### config.mk
export PLATFORM = ihp-sg13g2
export DESIGN_NAME = seg_to_bin
export DESIGN_NICKNAME = d
export VERILOG_FILES = /design/src/rtl/seg_pkg.sv /design/src/rtl/seg_decode.sv /design/src/rtl/seg_to_bin.sv
export SDC_FILE = /design/constraint.sdc
export NUM_CORES = 1
export LEC_CHECK = 0
export ABC_CLOCK_PERIOD_IN_PS = 1890
export BUFFER_PORTS_ARGS = -buffer_cell sg13g2_buf_4
export CORE_UTILIZATION = 36
export CTS_CLUSTER_SIZE = 5
export DETAILED_ROUTE_END_ITERATION = 6
export MAX_ROUTING_LAYER = Metal4
export PLACE_DENSITY = 0.54
export SYNTH_ARGS = -nofsm -noshare
export SYNTH_HDL_FRONTEND = slang
export SYNTH_SLANG_ARGS = --single-unit
### constraint.sdc
create_clock -name clk -period 1.89 [get_ports clk]
set_clock_uncertainty 0.15 [all_clocks]
set_input_delay 0.378 -clock clk [delete_from_list [all_inputs] [get_ports clk]]
set_output_delay 0.378 -clock clk [all_outputs]
set_load 0.005 [all_outputs]
### src/rtl/seg_pkg.sv
// Shared constants and types for the 7-segment scan-bus decoder.
// Segment patterns are active-low, bit0 = a ... bit6 = g.
package seg_pkg;

  localparam logic [6:0] SEG_0 = 7'h40;
  localparam logic [6:0] SEG_1 = 7'h79;
  localparam logic [6:0] SEG_2 = 7'h24;
  localparam logic [6:0] SEG_3 = 7'h30;
  localparam logic [6:0] SEG_4 = 7'h19;
  localparam logic [6:0] SEG_5 = 7'h12;
  localparam logic [6:0] SEG_6 = 7'h02;
  localparam logic [6:0] SEG_7 = 7'h78;
  localparam logic [6:0] SEG_8 = 7'h00;
  localparam logic [6:0] SEG_9 = 7'h10;
  localparam logic [6:0] SEG_A = 7'h08;
  localparam logic [6:0] SEG_B = 7'h03;
  localparam logic [6:0] SEG_C = 7'h46;
  localparam logic [6:0] SEG_D = 7'h21;
  localparam logic [6:0] SEG_E = 7'h06;
  localparam logic [6:0] SEG_F = 7'h0E;
  localparam logic [6:0] SEG_BLANK = 7'h7F;

  localparam logic [3:0] WELA_D1 = 4'b1110;
  localparam logic [3:0] WELA_D2 = 4'b1101;
  localparam logic [3:0] WELA_D3 = 4'b1011;
  localparam logic [3:0] WELA_D4 = 4'b0111;

  typedef logic [1:0] digit_idx_t;

  typedef enum logic [1:0] {
    ST_IDLE,
    ST_SETTLING,
    ST_HELD
  } phase_state_t;

  // Exactly one enable low means three bits high.
  function automatic logic wela_legal(input logic [3:0] w);
    return $countones(w) == 3;
  endfunction

  function automatic digit_idx_t wela_index(input logic [3:0] w);
    case (w)
      WELA_D2: return 2'd1;
      WELA_D3: return 2'd2;
      WELA_D4: return 2'd3;
      default: return 2'd0;
    endcase
  endfunction

endpackage

### src/rtl/seg_decode.sv
// Combinational 7-segment pattern to hex nibble decoder.
// Anything outside the 16 glyphs (blank included) reports valid = 0.
module seg_decode
  import seg_pkg::*;
(
  input  logic [6:0] pattern,
  output logic       valid,
  output logic [3:0] nibble
);

  always_comb begin
    valid  = 1'b1;
    nibble = 4'h0;
    case (pattern)
      SEG_0:   nibble = 4'h0;
      SEG_1:   nibble = 4'h1;
      SEG_2:   nibble = 4'h2;
      SEG_3:   nibble = 4'h3;
      SEG_4:   nibble = 4'h4;
      SEG_5:   nibble = 4'h5;
      SEG_6:   nibble = 4'h6;
      SEG_7:   nibble = 4'h7;
      SEG_8:   nibble = 4'h8;
      SEG_9:   nibble = 4'h9;
      SEG_A:   nibble = 4'hA;
      SEG_B:   nibble = 4'hB;
      SEG_C:   nibble = 4'hC;
      SEG_D:   nibble = 4'hD;
      SEG_E:   nibble = 4'hE;
      SEG_F:   nibble = 4'hF;
      default: valid  = 1'b0;
    endcase
  end

endmodule

### src/rtl/seg_to_bin.sv
// Recovers the four hex digits shown on a multiplexed active-low 7-segment bus
// and publishes them as a coherent frame with a one-cycle strobe.
//
// state       | meaning
// ST_IDLE     | synchronised wela is not a legal one-hot enable
// ST_SETTLING | legal digit phase, stability count still below SETTLE
// ST_HELD     | digit captured this phase; wait for the sample to change
module seg_to_bin
  import seg_pkg::*;
#(
  parameter int unsigned SETTLE = 1
) (
  input  logic       clk,
  input  logic       rst_n,
  input  logic [6:0] seg,
  input  logic [3:0] wela,
  output logic [3:0] out1,
  output logic [3:0] out2,
  output logic [3:0] out3,
  output logic [3:0] out4,
  output logic       frame_valid,
  output logic       code_err
);

  localparam logic [7:0] SETTLE_C = 8'(SETTLE);

  logic [10:0]      sync_a;
  logic [10:0]      sync_b;
  logic [7:0]       cnt;
  logic [7:0]       cnt_next;
  phase_state_t     state;
  logic [3:0]       mask;
  logic [3:0]       mask_next;
  logic [3:0][3:0]  shadow;
  logic [3:0][3:0]  shadow_next;
  logic [3:0][3:0]  frame;
  logic             dec_valid;
  logic [3:0]       dec_nibble;
  logic             changed;
  logic             capture;
  digit_idx_t       idx;

  seg_decode u_decode (
    .pattern (sync_b[6:0]),
    .valid   (dec_valid),
    .nibble  (dec_nibble)
  );

  // sync_a holds the sample sync_b is about to take, so a mismatch means the
  // next cycle starts a new phase with a count of 1.
  always_comb begin
    changed     = (sync_a != sync_b);
    capture     = (state == ST_SETTLING) && (cnt >= SETTLE_C);
    idx         = wela_index(sync_b[10:7]);
    shadow_next = shadow;
    shadow_next[idx] = dec_nibble;
    mask_next   = mask | (4'b0001 << idx);
    if (changed)
      cnt_next = 8'd1;
    else if (cnt < SETTLE_C)
      cnt_next = cnt + 8'd1;
    else
      cnt_next = cnt;
  end

  always_ff @(posedge clk or negedge rst_n) begin
    if (!rst_n) begin
      sync_a      <= '0;
      sync_b      <= '0;
      cnt         <= '0;
      state       <= ST_IDLE;
      mask        <= '0;
      shadow      <= '0;
      frame       <= '0;
      frame_valid <= 1'b0;
      code_err    <= 1'b0;
    end else begin
      sync_a      <= {wela, seg};
      sync_b      <= sync_a;
      cnt         <= cnt_next;
      frame_valid <= 1'b0;
      code_err    <= 1'b0;

      if (capture) begin
        if (dec_valid) begin
          shadow <= shadow_next;
          if (mask_next == 4'hF) begin
            frame       <= shadow_next;
            frame_valid <= 1'b1;
            mask        <= '0;
          end else begin
            mask <= mask_next;
          end
        end else begin
          code_err <= 1'b1;
          mask     <= '0;
        end
      end

      if (changed)
        state <= wela_legal(sync_a[10:7]) ? ST_SETTLING : ST_IDLE;
      else if (capture)
        state <= ST_HELD;
    end
  end

  assign out1 = frame[0];
  assign out2 = frame[1];
  assign out3 = frame[2];
  assign out4 = frame[3];

endmodule

# After elaboration in Yosys (flattened, before gate mapping)
# Cells that the tools add are included.
[classes]
add_sub_neg = 4
order_cmp = 4
n_eq_ne = 22
n_shift = 1
muxes = 18
bitwise = 1
n_reduce_logical = 8
[ops]
columns = ["cell", "n"]
rows = [
  ["case mux 4 bit (15 select lines)", 1],
  ["equality test 7 bit (second input constant)", 4],
  ["equality test 7 x 5 -> 1 bit (second input constant)", 3],
  ["equality test 7 x 6 -> 1 bit (second input constant)", 3],
  ["bitwise mux 16 bit", 1],
  ["two-way mux 8 bit", 2],
  ["OR reduction 16 bit", 1],
  ["equality test 7 x 2 -> 1 bit (second input constant)", 2],
  ["equality test 7 x 4 -> 1 bit (second input constant)", 2],
  ["equality test 4 bit (second input constant)", 3],
  ["two-way mux 4 bit", 3],
  ["!= test 11 bit", 1],
  ["adder 8 x 1 -> 8 bit (second input constant)", 1],
  ["demux 4 bit (select 2 bit)", 1],
  ["greater-or-equal comparator 8 x 1 -> 1 bit (second input constant)", 1],
  ["less-than comparator 8 x 1 -> 1 bit (second input constant)", 1],
  ["equality test 7 x 3 -> 1 bit (second input constant)", 1],
  ["logical NOT 7 bit", 1],
  ["two-way mux 1 bit", 7],
  ["case mux 2 bit (3 select lines)", 1],
  ["adder 1 x 1 -> 2 bit", 2],
  ["equality test 4 x 3 -> 1 bit (second input constant)", 1],
  ["two-way mux 2 bit", 2],
  ["OR 4 bit", 1],
  ["other kinds (10)", 12],
]
[word_totals]
ff_bits = 70
in_bits = 13
out_inout_bits = 18
word_cells = 73

# Depth between registers and ports, before layout
[depth]
word_depth = 8
ltp_mapped = 10
depth_no_buf = 6

# Cells and area by module
# Synthesis repeated with hierarchy kept, for this count alone.
[unflattened]
hier_cells = 286
area_unflattened_um2 = 6163.0
[modules_own_cells]
columns = ["module", "instances", "cells_per_inst", "area_per_inst_um2", "seq_area_each_um2"]
rows = [
  ["seg_to_bin", 1, 222, 5397.5, 3429.2],
  ["seg_decode", 1, 64, 765.6, 0.0],
]

# Least setup slack after synthesis
# Ideal clock, no wire load.
[synth_timing]
path_type = "reg-to-reg"
start = "register sync_b[3]"
end = "register frame (netlist bit out1[0])"
setup_ns = 0.122
t_arrival_ns = 1.206
t_required_ns = 1.618
path_slack_ns = 0.412
path_stages_with_launch = 11
path_buffers = 4
synth_period_minus_slack_ns = 1.478
path_cell_list = "dfrbpq_1 -> buf_8 -> nand2b_1 -> o21ai_1 -> a221oi_1 -> nand4_1 -> buf_4 -> nand3b_1 -> buf_8 -> buf_16 -> mux2_1"
[synth_via]
elab_chain_len = 4
elab_cells_between_ends = 21
classes_between = "eq/ne: 15; mux: 3; reduce/logical: 3"
[synth_rtl]
columns = ["element", "line_no", "rtl"]
rows = [
  ["start, declared", "seg_to_bin.sv:28", "logic [10:0] sync_b;"],
  ["start signal, assigned", "seg_to_bin.sv:79", "sync_b <= sync_a;"],
  ["equality test 7 bit, or another cell as far along", "seg_decode.sv:14", "case (pattern)"],
  ["OR reduction 16 bit (no line)", "-", ""],
  ["two-way mux 1 bit", "seg_decode.sv:14", ""],
  ["AND reduction 3 bit (no line)", "-", ""],
  ["end signal, assigned", "seg_to_bin.sv:88", "frame <= shadow_next;"],
  ["end, declared", "seg_to_bin.sv:36", "logic [3:0][3:0] frame;"],
]
# Parallel ways exist; a longest one is shown, timed or not.
# A chain may end at the register's enable or synchronous reset.

# Final worst setup path
[layout_timing]
start = "register sync_b[4]"
end = "register shadow[13] in the netlist's numbering"
[layout_via]
elab_chain_len = 4
elab_cells_between_ends = 21
classes_between = "eq/ne: 15; mux: 3; reduce/logical: 3"
[layout_rtl]
columns = ["element", "line_no", "rtl"]
rows = [
  ["equality test 7 bit, or another cell as far along", "seg_decode.sv:14", ""],
  ["OR reduction 16 bit (no line)", "-", ""],
  ["two-way mux 1 bit", "seg_decode.sv:14", ""],
  ["AND reduction 2 bit (no line)", "-", ""],
  ["end signal, assigned", "seg_to_bin.sv:86", "shadow <= shadow_next;"],
  ["end, declared", "seg_to_bin.sv:34", "logic [3:0][3:0] shadow;"],
]
# Parallel ways exist; a longest one is shown, timed or not.

==> metrics <==
element type at the critical path start=register; hpwl dp=6180 um; Register-to-Register Path Depth=8; Num Clock Sinks=70; ANT cells=0; max-fanout violation count=1; core area=15800 um^2; largest area contributor in the netlist=dfrbpq_1; Post-Route Utilization=0.441; crit path max-delay cell type=nand3_1; violated checks=max-fanout violations; final setup fails=0; pre-CTS setup slack=0.153 ns; max-slew violation count=0; worst path required time=1.95 ns; CTS H-tree lvls=4; Crit path top cell by count=buf_1; Final Cycle Share=0.897; vias in the first global route=2322; Syn Area/Cell=22.2 um^2; worst skew pair latency=0.33 ns; Peak VDD IR=7.67 mV; Max-slew headroom=0.894; Post-Route WL=approximately 8400 um; Detailed Routing Iterations Pass 1=4; num tapcells=0; detailed-route via count=2077; Synth Register Bits=70; CTS tree=done; Layout Nets=361; largest net degree at the start of global routing=17; # IOs=31; share of cells above drive strength 1=0.154; Overflow after GRT=0; setup ws final=0.194 ns; chip height=162 um; Stages on worst setup path=8; CP max stage delay=0.25 ns; CP bufs+invs=3; Cell Pwr Density=470 nW/um^2; die area=26400 um^2; initial core utilization=0.369; sequential area share after synthesis=0.587; Inserted Clock Buffers=17; Vias per Instance=5.83; Slew @ Worst Pin=0.265 ns; cell chain of the critical path=buf_1, inv_1, nor4_1, a221oi_1, nand4_1, buf_1, nand3_1, mux2_1; initial antenna violation count=0; unique cell type count in the Yosys netlist=32; Clk pin slew, worst setup/hold paths=approximately 0.030 ns; Hold Path Cell Cnt=0; Top FF cell, synth=dfrbpq_1; type of destination of the critical path=register; Fmax=590 MHz; Synth top area share=0.587; clk root buf=buf_4; most common cell after layout, fill and taps aside=dfrbpq_1; top post-synthesis cells by area=dfrbpq_1 (59%), mux2_1 (15%), xnor2_1 (2.7%); status=finished with violations; first-pass GRT wire length=13900 um; Final ANT Viol Nets=0; Placement Rows=33; Sum Neg Setup Slack=0 ns; gr usage total=0.0649; Tot Pwr=0.00327 W; syn_nets=276; arrival time at the worst endpoint=1.76 ns; Final GP Congestion=0.578; Synth Cell Area=5840 um^2; Largest delay share family, worst path=simple AND/OR/NAND/NOR gates; DRC violation count after routing=0; commonest non-fill, non-tap cells in the layout=dfrbpq_1 (70), mux2_1 (49), buf_1 (36); WL/cell=~24 um; YS warnings=1; Max-cap violations=0; Layout area overhead=19.3%; post-synthesis instance total=263; critical path peak fanout=8; Leak=602 nW; Die X=162 um; Hold Vio Cnt, Final=0; hold crit path type=register to register; unrepaired setup endpoints after global routing=false; # port buffers=30; critical setup path kind=register to register; drt first-iter violations=91; Clock Path Buffers=2; crit path time final=1.70 ns
==> sequential cells by signal, indices dropped and copies added, names as in the netlist <==
name / count
cnt: 8
out3: 4
frame_valid: 1
shadow: 16
code_err: 1
out1: 4
mask: 4
out2: 4
state: 2
sync_a: 11
sync_b: 11
out4: 4
==> routing by layer <==
metal   wire [um]  up-vias  share of wire  GRT usage
Metal4        135        0          0.016          0
Metal3       3890       28           0.46     0.0792
Metal2       4340      890           0.52      0.111
Metal1          -     1159              -          -
Metal5          0        -              0          -
==> worst reg2reg max path: cells and delay by family (launching register included) <==
family,cells,stage delay [ns]
simple gates,3,0.50
buf+inv,3,0.38
flops,1,0.19
mux,1,0.19
compound gates,1,0.16
==> through the flow <==
| step | hold WS (ns) | area (um^2) | instances |
|---|---|---|---|
| 4_1_cts | 0.0599 | 6930 | 353 |
| 6_report | 0.0602 | 6970 | 356 |
| 5_1_grt | 0.0687 | 6970 | 356 |
| 3_3_place_gp | 0.0548 | 6310 | 315 |
| 3_5_place_dp | 0.0534 | 6310 | 315 |
| 2_1_floorplan | 0.0506 | 5840 | 263 |
==> synthesized netlist by cell type (3+ instances only) <==
master    count
a21oi_1      10
a22oi_1       4
and2_1       11
and3_1        3
buf_1         4
buf_2         4
buf_8         5
dfrbpq_1     70
inv_1        10
mux2_1       49
nand2_1      10
nand2b_1      4
nand3_1       7
nand3b_1      7
nand4_1       3
nor2_1        7
nor2b_1       5
nor3_1        6
nor4_1        3
o21ai_1      13
or2_1         3
xnor2_1      11
==> final timing paths <==
check | startpoint | endpoint | slack, ns
worst min register to register | sync_a[1]$_DFF_PN0_ | sync_b[1]$_DFF_PN0_ | 0.06
worst max-delay path | sync_b[4]$_DFF_PN0_ | shadow[13]$_DFFE_PN0P_ | 0.19
max in group asynchronous | rst_n | sync_b[8]$_DFF_PN0_ | 1.01
min in group asynchronous | rst_n | cnt[2]$_DFFE_PN0P_ | 0.10
worst min-delay path | sync_a[1]$_DFF_PN0_ | sync_b[1]$_DFF_PN0_ | 0.06
worst max register to register | sync_b[4]$_DFF_PN0_ | shadow[13]$_DFFE_PN0P_ | 0.19
==> final cells by class <==
type | instances | area, um^2
clock buffers | 17 | 392
clock inverters | 10 | 54.4
fillers | 916 | 8840
inverters | 10 | 54.4
multi-input cells | 168 | 2110
flip-flops and latches | 70 | 3430
repair buffers | 81 | 924
==> power by group <==
group	switching, W	internal, W
combinational	0.0000720	0.0000789
clock	0.000410	0.000652
sequential	0.0000245	0.00203
total	0.000507	0.00277
==> kinds of logic (layout without fill, tap and decap cells) <==
family,Yosys count,after routing,share of synthesized area
compound gates,30,30,0.0503
xor+xnor,13,13,0.0323
buf+inv,25,118,0.0509
flops,70,70,0.587
mux,49,49,0.152
simple gates,76,76,0.127
==> repair_timing <==
action	in CTS	in global routing
setup buffers	0	3
resized for setup	0	0
endpoints found under the hold margin	11	0
hold buffers	11	0
setup endpoints to repair	0	8
No activity file was read; power rests on OpenSTA's default activity.
